==> src/rtl/inta_ack_sequencer_if.sv <==
// Bundle between the interrupt-acknowledge sequencer and its CPU/config environment.
`default_nettype none

interface inta_ack_sequencer_if;
    logic [7:0] irr;
    logic [7:0] imr;
    logic       inta;
    logic [4:0] icw2;
    logic       sngl;
    logic       sp_en;
    logic [7:0] icw3;
    logic       cas_sel;
    logic       aeoi;
    logic       eoi_cmd;
    logic       eoi_spec;
    logic [2:0] eoi_level;
    logic       int_req;
    logic [2:0] ir_level;
    logic [7:0] clr_irr;
    logic [7:0] isr;
    logic [7:0] vector;
    logic       vector_oe;

    modport master (
        output irr, imr, inta, icw2, sngl, sp_en, icw3, cas_sel,
               aeoi, eoi_cmd, eoi_spec, eoi_level,
        input  int_req, ir_level, clr_irr, isr, vector, vector_oe
    );

    modport slave (
        input  irr, imr, inta, icw2, sngl, sp_en, icw3, cas_sel,
               aeoi, eoi_cmd, eoi_spec, eoi_level,
        output int_req, ir_level, clr_irr, isr, vector, vector_oe
    );
endinterface

`default_nettype wire

==> src/rtl/inta_ack_sequencer.sv <==
// 8259-style interrupt-acknowledge sequencer: priority resolve, 8086 two-pulse INTA
// tracking, in-service register ownership and vector byte generation.
`default_nettype none

module inta_ack_sequencer #(
    parameter int SYNC_STAGES = 2,
    parameter int GAP_TIMEOUT = 64
) (
    input  wire logic             clk,
    input  wire logic             rst_n,
    inta_ack_sequencer_if.slave   bus
);

    localparam int GW = $clog2(GAP_TIMEOUT + 1);

    typedef enum logic [2:0] {
        S_IDLE = 3'd0,
        S_PEND = 3'd1,
        S_ACK1 = 3'd2,
        S_GAP  = 3'd3,
        S_ACK2 = 3'd4
    } state_t;

    state_t                 state_q;
    logic [SYNC_STAGES-1:0] sync_q;
    logic                   prev_q;
    logic                   int_q;
    logic [2:0]             ir_level_q;
    logic [7:0]             clr_irr_q;
    logic [7:0]             isr_q;
    logic [7:0]             vector_q;
    logic                   vector_oe_q;
    logic                   spurious_q;
    logic [GW-1:0]          gap_q;

    logic       inta_s;
    logic       le;
    logic       te;
    logic [7:0] cand;
    logic [7:0] win_oh;
    logic [7:0] isr_low;
    logic [2:0] win_idx;
    logic       valid;
    logic [7:0] eoi_clr;
    logic [7:0] isr_kept;
    logic       oe_en;

    assign inta_s = sync_q[SYNC_STAGES-1];
    assign le     = prev_q & ~inta_s;
    assign te     = ~prev_q & inta_s;

    // x & -x isolates the lowest set bit; one-hot compare then orders priorities.
    assign cand    = bus.irr & ~bus.imr;
    assign win_oh  = cand & (~cand + 8'd1);
    assign isr_low = isr_q & (~isr_q + 8'd1);
    assign valid   = (cand != 8'd0) && ((isr_q == 8'd0) || (win_oh < isr_low));

    always_comb begin
        win_idx = 3'd0;
        for (int i = 7; i >= 0; i--) begin
            if (cand[i]) win_idx = 3'(i);
        end
    end

    always_comb begin
        eoi_clr = 8'd0;
        if (bus.eoi_cmd && !bus.aeoi) begin
            eoi_clr = bus.eoi_spec ? (8'd1 << bus.eoi_level) : isr_low;
        end
    end

    // EOI works on the pre-update ISR; sets/AEOI clears are layered on top.
    assign isr_kept = isr_q & ~eoi_clr;
    assign oe_en    = bus.sngl | (bus.sp_en & ~bus.icw3[ir_level_q])
                    | (~bus.sp_en & bus.cas_sel);

    always_ff @(posedge clk or negedge rst_n) begin
        if (!rst_n) begin
            state_q     <= S_IDLE;
            sync_q      <= '1;
            prev_q      <= 1'b1;
            int_q       <= 1'b0;
            ir_level_q  <= 3'd0;
            clr_irr_q   <= 8'd0;
            isr_q       <= 8'd0;
            vector_q    <= 8'd0;
            vector_oe_q <= 1'b0;
            spurious_q  <= 1'b0;
            gap_q       <= '0;
        end else begin
            sync_q    <= {sync_q[SYNC_STAGES-2:0], bus.inta};
            prev_q    <= inta_s;
            clr_irr_q <= 8'd0;
            isr_q     <= isr_kept;

            case (state_q)
                S_IDLE: begin
                    if (le) begin
                        state_q    <= S_ACK1;
                        ir_level_q <= 3'd7;
                        vector_q   <= {bus.icw2, 3'd7};
                        spurious_q <= 1'b1;
                    end else if (valid) begin
                        state_q <= S_PEND;
                        int_q   <= 1'b1;
                    end
                end
                S_PEND: begin
                    if (le) begin
                        state_q <= S_ACK1;
                        int_q   <= 1'b0;
                        if (valid) begin
                            ir_level_q <= win_idx;
                            vector_q   <= {bus.icw2, win_idx};
                            isr_q      <= isr_kept | win_oh;
                            clr_irr_q  <= win_oh;
                            spurious_q <= 1'b0;
                        end else begin
                            ir_level_q <= 3'd7;
                            vector_q   <= {bus.icw2, 3'd7};
                            spurious_q <= 1'b1;
                        end
                    end
                end
                S_ACK1: begin
                    int_q <= 1'b0;
                    if (te) begin
                        state_q <= S_GAP;
                        gap_q   <= '0;
                    end
                end
                S_GAP: begin
                    if (le) begin
                        state_q     <= S_ACK2;
                        vector_oe_q <= oe_en;
                    end else if (gap_q == GW'(GAP_TIMEOUT - 1)) begin
                        state_q     <= S_IDLE;
                        vector_oe_q <= 1'b0;
                    end else begin
                        gap_q <= gap_q + 1'b1;
                    end
                end
                S_ACK2: begin
                    if (te) begin
                        state_q     <= S_IDLE;
                        vector_oe_q <= 1'b0;
                        if (bus.aeoi && !spurious_q) begin
                            isr_q <= isr_kept & ~(8'd1 << ir_level_q);
                        end
                    end
                end
                default: state_q <= S_IDLE;
            endcase
        end
    end

    assign bus.int_req   = int_q;
    assign bus.ir_level  = ir_level_q;
    assign bus.clr_irr   = clr_irr_q;
    assign bus.isr       = isr_q;
    assign bus.vector    = vector_q;
    assign bus.vector_oe = vector_oe_q;

endmodule

`default_nettype wire

==> src/flat_wrapper.sv <==
// flat-port wrapper written by rule: the top's interface ports become plain ports
module inta_ack_sequencer_flat 
#(
    parameter int SYNC_STAGES = 2,
    parameter int GAP_TIMEOUT = 64
)
  (clk, rst_n, bus_irr, bus_imr, bus_inta, bus_icw2, bus_sngl, bus_sp_en, bus_icw3, bus_cas_sel, bus_aeoi, bus_eoi_cmd, bus_eoi_spec, bus_eoi_level, bus_int_req, bus_ir_level, bus_clr_irr, bus_isr, bus_vector, bus_vector_oe);
  inta_ack_sequencer_if bus_i ();
  input  wire logic clk;
  input  wire logic rst_n;
  input wire logic [$bits(bus_i.irr)-1:0] bus_irr;
  input wire logic [$bits(bus_i.imr)-1:0] bus_imr;
  input wire logic [$bits(bus_i.inta)-1:0] bus_inta;
  input wire logic [$bits(bus_i.icw2)-1:0] bus_icw2;
  input wire logic [$bits(bus_i.sngl)-1:0] bus_sngl;
  input wire logic [$bits(bus_i.sp_en)-1:0] bus_sp_en;
  input wire logic [$bits(bus_i.icw3)-1:0] bus_icw3;
  input wire logic [$bits(bus_i.cas_sel)-1:0] bus_cas_sel;
  input wire logic [$bits(bus_i.aeoi)-1:0] bus_aeoi;
  input wire logic [$bits(bus_i.eoi_cmd)-1:0] bus_eoi_cmd;
  input wire logic [$bits(bus_i.eoi_spec)-1:0] bus_eoi_spec;
  input wire logic [$bits(bus_i.eoi_level)-1:0] bus_eoi_level;
  output wire logic [$bits(bus_i.int_req)-1:0] bus_int_req;
  output wire logic [$bits(bus_i.ir_level)-1:0] bus_ir_level;
  output wire logic [$bits(bus_i.clr_irr)-1:0] bus_clr_irr;
  output wire logic [$bits(bus_i.isr)-1:0] bus_isr;
  output wire logic [$bits(bus_i.vector)-1:0] bus_vector;
  output wire logic [$bits(bus_i.vector_oe)-1:0] bus_vector_oe;
  assign bus_i.irr = bus_irr;
  assign bus_i.imr = bus_imr;
  assign bus_i.inta = bus_inta;
  assign bus_i.icw2 = bus_icw2;
  assign bus_i.sngl = bus_sngl;
  assign bus_i.sp_en = bus_sp_en;
  assign bus_i.icw3 = bus_icw3;
  assign bus_i.cas_sel = bus_cas_sel;
  assign bus_i.aeoi = bus_aeoi;
  assign bus_i.eoi_cmd = bus_eoi_cmd;
  assign bus_i.eoi_spec = bus_eoi_spec;
  assign bus_i.eoi_level = bus_eoi_level;
  assign bus_int_req = bus_i.int_req;
  assign bus_ir_level = bus_i.ir_level;
  assign bus_clr_irr = bus_i.clr_irr;
  assign bus_isr = bus_i.isr;
  assign bus_vector = bus_i.vector;
  assign bus_vector_oe = bus_i.vector_oe;
  inta_ack_sequencer #(.SYNC_STAGES(SYNC_STAGES), .GAP_TIMEOUT(GAP_TIMEOUT)) u_core (.clk(clk), .rst_n(rst_n), .bus(bus_i));
endmodule
==> config.mk <==
export PLATFORM = ihp-sg13g2
export DESIGN_NAME = inta_ack_sequencer_flat
export DESIGN_NICKNAME = d
export VERILOG_FILES = /design/src/rtl/inta_ack_sequencer_if.sv /design/src/rtl/inta_ack_sequencer.sv /design/src/flat_wrapper.sv
export SDC_FILE = /design/constraint.sdc
export NUM_CORES = 1
export LEC_CHECK = 0
export ABC_CLOCK_PERIOD_IN_PS = 1500
export BUFFER_PORTS_ARGS = -buffer_cell sg13g2_buf_2
export CORE_AREA = 30 30 124 127
export DETAILED_ROUTE_END_ITERATION = 7
export DIE_AREA = 0 0 154 157
export PLACE_DENSITY = 0.77
export SYNTH_ARGS = -nofsm -noshare
export SYNTH_HDL_FRONTEND = slang
export SYNTH_SLANG_ARGS = --single-unit
==> constraint.sdc <==
create_clock -name clk -period 1.5 [get_ports clk]
set_clock_uncertainty 0.15 [all_clocks]
set_input_delay 0.225 -clock clk [delete_from_list [all_inputs] [get_ports clk]]
set_output_delay 0.225 -clock clk [all_outputs]
set_load 0.01 [all_outputs]
; Word level (Yosys, flattened, before mapping)
; Index checks and enable logic that the tools add are counted.
[classes]
addsub = 3
order_cmp = 2
eq_ne = 15
shifts = 2
muxes = 52
bitwise = 21
reduce_logical = 18
[op_table]
columns = cell, n
row1 = 2-to-1 mux 8 bit, 11
row2 = 2-to-1 mux 3 bit, 19
row3 = bitwise AND 8 bit, 5
row4 = NOT 8 bit, 5
row5 = case mux 8 bit (2 select lines), 2
row6 = 2-to-1 mux 7 bit, 3
row7 = adder 8 x 1 -> 8 bit (second input constant), 2
row8 = << shifter 1 x 3 -> 8 bit (first input constant), 2
row9 = case mux 3 bit (5 select lines), 1
row10 = case mux 7 bit (2 select lines), 1
row11 = 2-to-1 mux 1 bit, 10
row12 = inequality test 2 x 1 -> 1 bit (second input constant), 5
row13 = zero test 8 bit, 1
row14 = less-than comparator 8 bit, 1
row15 = bitwise OR 8 bit, 1
row16 = AND reduction 4 bit, 2
row17 = nonzero test 8 bit, 1
row18 = adder 7 x 1 -> 7 bit (second input constant), 1
row19 = equality test 7 x 6 -> 1 bit (second input constant), 1
row20 = equality test 3 x 2 -> 1 bit (second input constant), 2
row21 = inequality test 2 bit (second input constant), 3
row22 = inequality test 3 x 1 -> 1 bit (second input constant), 2
row23 = case mux 3 bit (2 select lines), 1
row24 = AND reduction 3 bit, 2
row25 = 16 further kinds, 29
[word_totals]
reg_bits = 43
inputBits = 41
word_cells = 124

; Longest topological paths before layout
; Gate-level depths: netlist of run 1.
[depth]
depth_word = 13
ltp_mapped = 8
mapped_depth_nobuf = 6

; Least setup slack after synthesis of run 1
; Ideal clock, no wire load.
[synth_path]
kind = input to register
start = input port bus_irr[1]
end = register u_core.isr_q[4] (netlist: u_core.bus.isr[4])
setup_ns = 0.121
arrival_ns = 1.283
required_time_ns = 1.229
setup_slack_ns = -0.054
path_stages = 8
n_path_buf = 2
cell_sequence = nor2b_2 -> nor4_2 -> nand4_1 -> a221oi_1 -> a21o_1 -> buf_8 -> buf_16 -> o21ai_1
[synth_between]
elab_chain_cells = 10
word_cells_on_any_way = 12
[synth_rtl]
columns = item, line_no
row1 = start: declaration, flat_wrapper.sv:11  ; input wire logic [$bits(bus_i.irr)-1:0] bus_irr;
row2 = bitwise AND 8 bit *, inta_ack_sequencer.sv:53  ; assign cand = bus.irr & ~bus.imr;
row3 = NOT 8 bit, inta_ack_sequencer.sv:54  ; assign win_oh = cand & (~cand + 8'd1);
row4 = adder 8 x 1 -> 8 bit, inta_ack_sequencer.sv:54
row5 = bitwise AND 8 bit, inta_ack_sequencer.sv:54
row6 = less-than comparator 8 bit, inta_ack_sequencer.sv:56  ; assign valid = (cand != 8'd0) && ((isr_q == 8'd0) || (win_oh < isr_low));
row7 = logical OR 1 bit, inta_ack_sequencer.sv:56
row8 = logical AND 1 bit, inta_ack_sequencer.sv:56
row9 = 2-to-1 mux 8 bit *, inta_ack_sequencer.sv:112  ; if (valid) begin
row10 = 2-to-1 mux 8 bit *, inta_ack_sequencer.sv:109  ; if (le) begin
row11 = case mux 8 bit (2 select lines) *, inta_ack_sequencer.sv:96  ; case (state_q)
row12 = end signal: assignment, inta_ack_sequencer.sv:94  ; isr_q <= isr_kept;
row13 = end signal: assignment, inta_ack_sequencer.sv:115  ; isr_q <= isr_kept | win_oh;
row14 = end signal: assignment, inta_ack_sequencer.sv:148  ; isr_q <= isr_kept & ~(8'd1 << ir_level_q);
row15 = end: declaration, inta_ack_sequencer.sv:30  ; logic [7:0] isr_q;
; Mark *: on every way between the ends. The rest lies on a longest branch, timed or not.
; A chain may end at the register's enable or synchronous reset.

; Worst setup path in the final report of run 1
[layout_path]
start = register u_core.isr_q[1] (netlist: u_core.bus.isr[1])
end = register u_core.isr_q[7] (netlist: u_core.bus.isr[7])
[layout_between]
elab_chain_cells = 11
word_cells_on_any_way = 18
[layout_rtl]
columns = item, line_no
row1 = branches (longest 10 deep; another with adder 8 x 1 -> 8 bit), -
row2 = case mux 8 bit (2 select lines) *, inta_ack_sequencer.sv:96
; Every way passes the cells marked *.

==> impl_metrics.toml, run 1 <==
[setup_path]
crit_path_max_fanout = 7
cp_top_family = "compound AO/OA/AOI/OAI gates"
critPathLaunchType = "flip-flop"
worstPathBufferInverterCount = 2
cp-end-kind = "flip-flop"
crit_type = "flip-flop to flip-flop"
slowest_stage = "dfrbpq_1"
cp.required_ns = 1.44
critical-path-max-stage-delay_ns = 0.22
crit_arrival_ns = 1.37
cp_cell_sequence = "buf_1 -> nor3_2 -> a221oi_1 -> or3_1 -> a21o_1 -> buf_2 -> o21ai_1"

[min_path]
hold_path_class = "primary input to flip-flop"

[power]
power_mw = 3.33
power_density_mw_per_mm2 = 655
leakage_nw = 258
peakVddDrop_uv = 12100

[sta]
drv_slew = 0
fin_crit_ns = 1.43
hold_slack_ns = 0.0404
setup-tns-final_ns = 0
fmax_ghz = 0.697
drv_fanout = 0
slew_headroom_pct = 87.5
worst_pin_slew_ns = 0.314
fin_crit_sh_pct = 95.7
final-setup-viol-count = 0
rsz0062_at_grt = "no"
hold_viol = 0

[cells_and_area]
final_common_cell = "buf_2"
nNetsFinal = 410
area_growth_pct = 22.5
drive_above_1_share_pct = 25.3
diodes = 0
design_area_mm2 = 0.00508
utilization_pct = 57.5
final_cell_mix = "71 x buf_2, 39 x dfrbpq_1, 36 x o21ai_1"

[place]
portBuffers = 69
place.gp.congestion = 0.546
hpwl_um = 8430
place_area_mm2 = 0.00489

[yosys]
synth-seq-cells = 40
netlist_area_mm2 = 0.00415
synth.avg_cell_area_um2 = 15.8
syn_inst = 262
ys_warn_count = 1
synth_cell_types = 32
synth_fp_nets = 303
synth-seq-area-share_pct = 47.2

[job]
max-cap-violations = 0

[grt]
grt_pass1_vias = 2220
grt_pass1_wl_um = 15100
track_usage_pct = 5.74
grt_antenna_before_repair = 0
grt_max_degree = 9
grt-ovfl-total = 0

[detailed_routing]
via_count = 2224
dr.pass1.iters = 4
detail-route-antenna-nets = 0
post_drt_wl_per_cell_um = 27.4
drc = 0
routed_wl_um = 10100
via_per_inst = 6.06
drt_iter0_markers = 177

[floorplanning]
dieHeight_um = 157
num_rows = 25
die-area_mm2 = 0.0242
num_tap_cells = 0
core_area_mm2 = 0.00885
io_pins = 70
fp.dieW_um = 154
start_util_pct = 46.9

[clocking]
path_clk_slew_ns = 0.04
cts_max_level = 3
insertion_delay_ns = 0.23
clk_path_buf_depth = 2
cts-root-buf = "buf_4"
cts.sinks = 40
cts_inserted_buffers = 9
cts_tree = "built"

[run_status]
outcome = "finished, final reports clean"
-- area by class of cell --
cell class | count | area (um2)
inverters | 15 | 81.6
repair buffers | 107 | 914
clock buffers | 9 | 131
multi-input cells | 196 | 1990
flip-flops and latches | 40 | 1960
fillers | 507 | 3760
-- final timing paths --
path                                              from                          endpoint  slack [ns]  cells past startpoint
setup / recovery           u_core.bus.isr[1]$_DFF_PN0_       u_core.bus.isr[7]$_DFF_PN0_        0.07                      7
hold reg to reg             u_core.sync_q[0]$_DFF_PN1_        u_core.sync_q[1]$_DFF_PN1_        0.05                      0
hold / removal                             bus_icw2[3]  u_core.bus.vector[6]$_DFFE_PN0P_        0.04                      2
max in group asynchronous                        rst_n   u_core.bus.clr_irr[3]$_DFF_PN0_        0.80                      2
setup reg to reg           u_core.bus.isr[1]$_DFF_PN0_       u_core.bus.isr[7]$_DFF_PN0_        0.07                      7
min in group asynchronous                        rst_n   u_core.bus.clr_irr[4]$_DFF_PN0_        0.09                      1
-- layer usage --
layer	track usage [%]	vias up	wire, um
Metal5	0	-	0
Metal4	0.249	0	441
Metal1	-	1171	-
Metal3	8.17	58	4080
Metal2	15.5	995	5550
-- kinds of logic (layout without fill, tap and decap cells) --
kind of cell / Yosys count / after routing / share of synthesized area [%]
and+or+nand+nor: 126 / 126 / 27.5
AOI/OAI and AO/OA: 60 / 60 / 14.2
muxes: 10 / 10 / 5.38
buffers and inverters: 26 / 131 / 5.60
DFF: 40 / 40 / 47.2
-- through the flow --
step | worst slack [ns] | instances
after global placement | 0.00728 | 356
after global routing | 0.00314 | 367
after floorplan | -0.0217 | 262
final | 0.0651 | 367
after detailed placement | -0.0383 | 356
after CTS | 0.0310 | 366
-- cell usage after synthesis --
cell type  instances  share of area (%)
dfrbpq_1          40                 47
o21ai_1           36                7.9
nor2_1            33                5.8
nand2_1           20                3.5
inv_1             15                2.0
nand3_1           11                2.4
a21oi_1           10                2.2
and2_1            10                2.2
nand2b_1           9                2.0
buf_1              8                1.4
mux2_1             7                3.1
nand4_1            7                1.8
nor2b_1            7                1.5
nor3_1             7                1.5
a22oi_1            6                1.6
nor4_1             6                1.6
a21o_1             4                1.2
a221oi_1           4                1.4
and4_1             3                1.0
nand3b_1           3               0.92
nor2b_2            3               0.92
buf_8              2                1.1
mux4_1             2                1.8
and3_1             1               0.31
buf_16             1                1.1
mux2_2             1               0.48
nor3_2             1               0.39
nor4_2             1               0.52
or2_1              1               0.22
or2_2              1               0.26
or3_1              1               0.31
or4_1              1               0.35
-- where the power goes --
group	internal [mW]	total [mW]	switching (mW)
registers	1.76	1.91	0.154
logic	0.468	0.976	0.508
clock network	0.220	0.446	0.226
total	2.44	3.33	0.888
-- what timing repair did --
| action | 4_1_cts | 5_1_grt |
|---|---|---|
| endpoints found under the hold margin | 1 | 0 |
| pin swaps | 0 | 2 |
| setup buffers | 0 | 1 |
| gates resized for setup | 1 | 5 |
| cloned | 0 | 0 |
| setup endpoints to repair | 10 | 22 |
| hold buffers | 1 | 0 |
-- sequential cells by signal, indices dropped and copies added, names as in the netlist --
signal / count
u_core.sync_q: 2
u_core.spurious_q: 1
u_core.gap_q: 7
u_core.state_q: 3
u_core.bus.isr: 8
u_core.bus.int_req: 1
u_core.bus.clr_irr: 8
u_core.bus.vector: 8
u_core.bus.vector_oe: 1
u_core.prev_q: 1
Note: power is estimated with default switching activity, not from simulation.
==> inputs of run 2 (changes only) <==
--- a/config.mk
+++ b/config.mk
@@ -11,6 +11,7 @@
 export DETAILED_ROUTE_END_ITERATION = 7
 export DIE_AREA = 0 0 154 157
 export PLACE_DENSITY = 0.77
+export SETUP_SLACK_MARGIN = 0.15
 export SYNTH_ARGS = -nofsm -noshare
 export SYNTH_HDL_FRONTEND = slang
 export SYNTH_SLANG_ARGS = --single-unit
==> run 2 against run 1 <==
  * Via count is 2.0% higher
  * Combinational power is 5% higher
  * Global-route usage is 0.058 points lower
  * Clock power is 1% higher
  * Final area is 2.9% higher
  * Maximum frequency is 2.9% higher
  * Final cell count is 3.3% higher
  * Critical path type unchanged
  * Largest power group unchanged
==> impl_metrics.toml, run 2 (synthesis gave the netlist of run 1 again) <==
[floorplanning]
num_tap_cells = 0
io_pins = 70
num_rows = 25
start_util_pct = 46.9
core_area_mm2 = 0.00885
fp.dieW_um = 154
die-area_mm2 = 0.0242
dieHeight_um = 157

[cells_and_area]
fill_cells = 491
final_common_cell = "buf_2"
final_cell_mix = "71 x buf_2, 45 x buf_1, 36 x o21ai_1"
drive_above_1_share_pct = 27.4
seqCellArea_mm2 = 0.00197
diodes = 0
nNetsFinal = 422
design_area_mm2 = 0.00523
instances_no_fill = 379
multi_input_area_mm2 = 0.00202
area_growth_pct = 26.1

[setup_path]
rrSetupSlack_ns = 0.11
cp_cell_sequence = "or4_1 -> nor3_2 -> and2_1 -> a221oi_1 -> a21o_2 -> buf_2 -> o21ai_1"
critPathLaunchType = "flip-flop"
cp_top_family = "simple AND/OR/NAND/NOR gates"
worstPathBufferInverterCount = 1
crit_path_max_fanout = 4
cp.required_ns = 1.45
cp-end-kind = "flip-flop"
slowest_stage = "or4_1"
critical-path-max-stage-delay_ns = 0.24
r2r-end = "u_core.bus.isr[7]$_DFF_PN0_"
rr_worst_depth = 7
rr_startpoint = "u_core.bus.isr[2]$_DFF_PN0_"
crit_type = "flip-flop to flip-flop"
crit_arrival_ns = 1.34

[sta]
fin_ws_ns = 0.105
worst_pin_slew_ns = 0.329
fmax_ghz = 0.717
hold_viol = 0
slew_headroom_pct = 86.9
setup-tns-final_ns = 0
drv_fanout = 0
final-setup-viol-count = 0
rsz0062_at_grt = "yes"
fin_crit_ns = 1.39
fin_crit_sh_pct = 93.0
drv_slew = 0

[place]
placed_cells = 360
preCtsSetupSlack_ns = -0.105
hpwl_um = 8270
portBuffers = 69
place.gp.congestion = 0.548
place_area_mm2 = 0.00492

[detailed_routing]
routed_wl_um = 10000
drc = 0
drt_iter0_markers = 114
post_drt_wl_per_cell_um = 26.4
dr.pass1.iters = 5
via_per_inst = 5.99
via_count = 2269
detail-route-antenna-nets = 0

[min_path]
hp-start = "bus_icw2[2]"
hold_end = "u_core.bus.vector[5]$_DFFE_PN0P_"
hold_depth = 2
hold_path_class = "primary input to flip-flop"

[grt]
grt_antenna_before_repair = 0
grt-ovfl-total = 0
grt_pass1_vias = 2252
grt_max_degree = 9
grt_pass1_wl_um = 15100
track_usage_pct = 5.69

[clocking]
clk_path_buf_depth = 2
path_clk_slew_ns = 0.04
cts_tree = "built"
insertion_delay_ns = 0.23
cts-root-buf = "buf_4"
cts.sinks = 40
cts_inserted_buffers = 9
cts_max_level = 3

[power]
peakVddDrop_uv = 6550
leakage_nw = 253
power_density_mw_per_mm2 = 646

[job]
max-cap-violations = 0

[run_status]
outcome = "finished, final reports clean"
==> run 2: cell types whose count changed in the layout (fill, tap and decap cells not counted), sizes merged <==
cell / before / now
buf: 115 / 127
==> run 2: repair_timing <==
action / CTS / global route
pin swaps: 3 / 15
setup buffers: 6 / 3
hold buffers: 1 / 0
endpoints found under the setup margin: 24 / 27
gates resized for setup: 9 / 9
hold endpoints to repair: 1 / 0
==> run 2: how the worst max path moves through the flow <==
| stage | from | to | cells past startpoint |
|---|---|---|---|
| floorplan | bus_irr[1] | u_core.bus.isr[5]$_DFF_PN0_ | 8 |
| global placement | bus_irr[0] | u_core.bus.isr[5]$_DFF_PN0_ | 8 |
| detailed placement | bus_irr[0] | u_core.bus.isr[5]$_DFF_PN0_ | 8 |
| CTS | u_core.bus.isr[1]$_DFF_PN0_ | u_core.bus.isr[2]$_DFF_PN0_ | 7 |
| global route | u_core.bus.isr[1]$_DFF_PN0_ | u_core.bus.isr[7]$_DFF_PN0_ | 7 |
| finish | u_core.bus.isr[2]$_DFF_PN0_ | u_core.bus.isr[7]$_DFF_PN0_ | 7 |
==> run 2: area by class of cell <==
type	instances	share of cell area, %
clock buffer	9	2.50
timing repair buffer	119	19.8
inverter	15	1.56
sequential	40	37.6
multi-input combinational	196	38.5
==> run 2: routing by layer <==
metal,wire length [um],track usage (%),vias up
Metal1,-,-,1188
Metal4,191,0.0766,2
Metal5,6,0,-
Metal2,5770,15.3,1033
Metal3,4030,8.30,46
==> run 2: worst reg2reg max path, delay by kind of cell, from the launching register on <==
family	cells	stage delay [ns]
compound gates	3	0.38
buf+inv	1	0.10
flops	1	0.20
simple gates	3	0.44
==> run 2: report_power, final <==
group          switching [mW]  internal [mW]
Clock                   0.231          0.220
Sequential              0.145           1.76
Combinational           0.521          0.500
Total                   0.898           2.48
==> run 2: through the flow <==
| step | hold slack (ns) | util, % | power (mW) |
|---|---|---|---|
| finish | 0.0393 | 59.1 | 3.38 |
| CTS | 0.0294 | 58.3 | 3.37 |
| floorplan | 0.0336 | - | 2.52 |
| global route | 0.0204 | 59.1 | 3.56 |
| detailed placement | 0.0366 | 55.6 | 2.88 |
| global placement | 0.0461 | 55.6 | 2.86 |
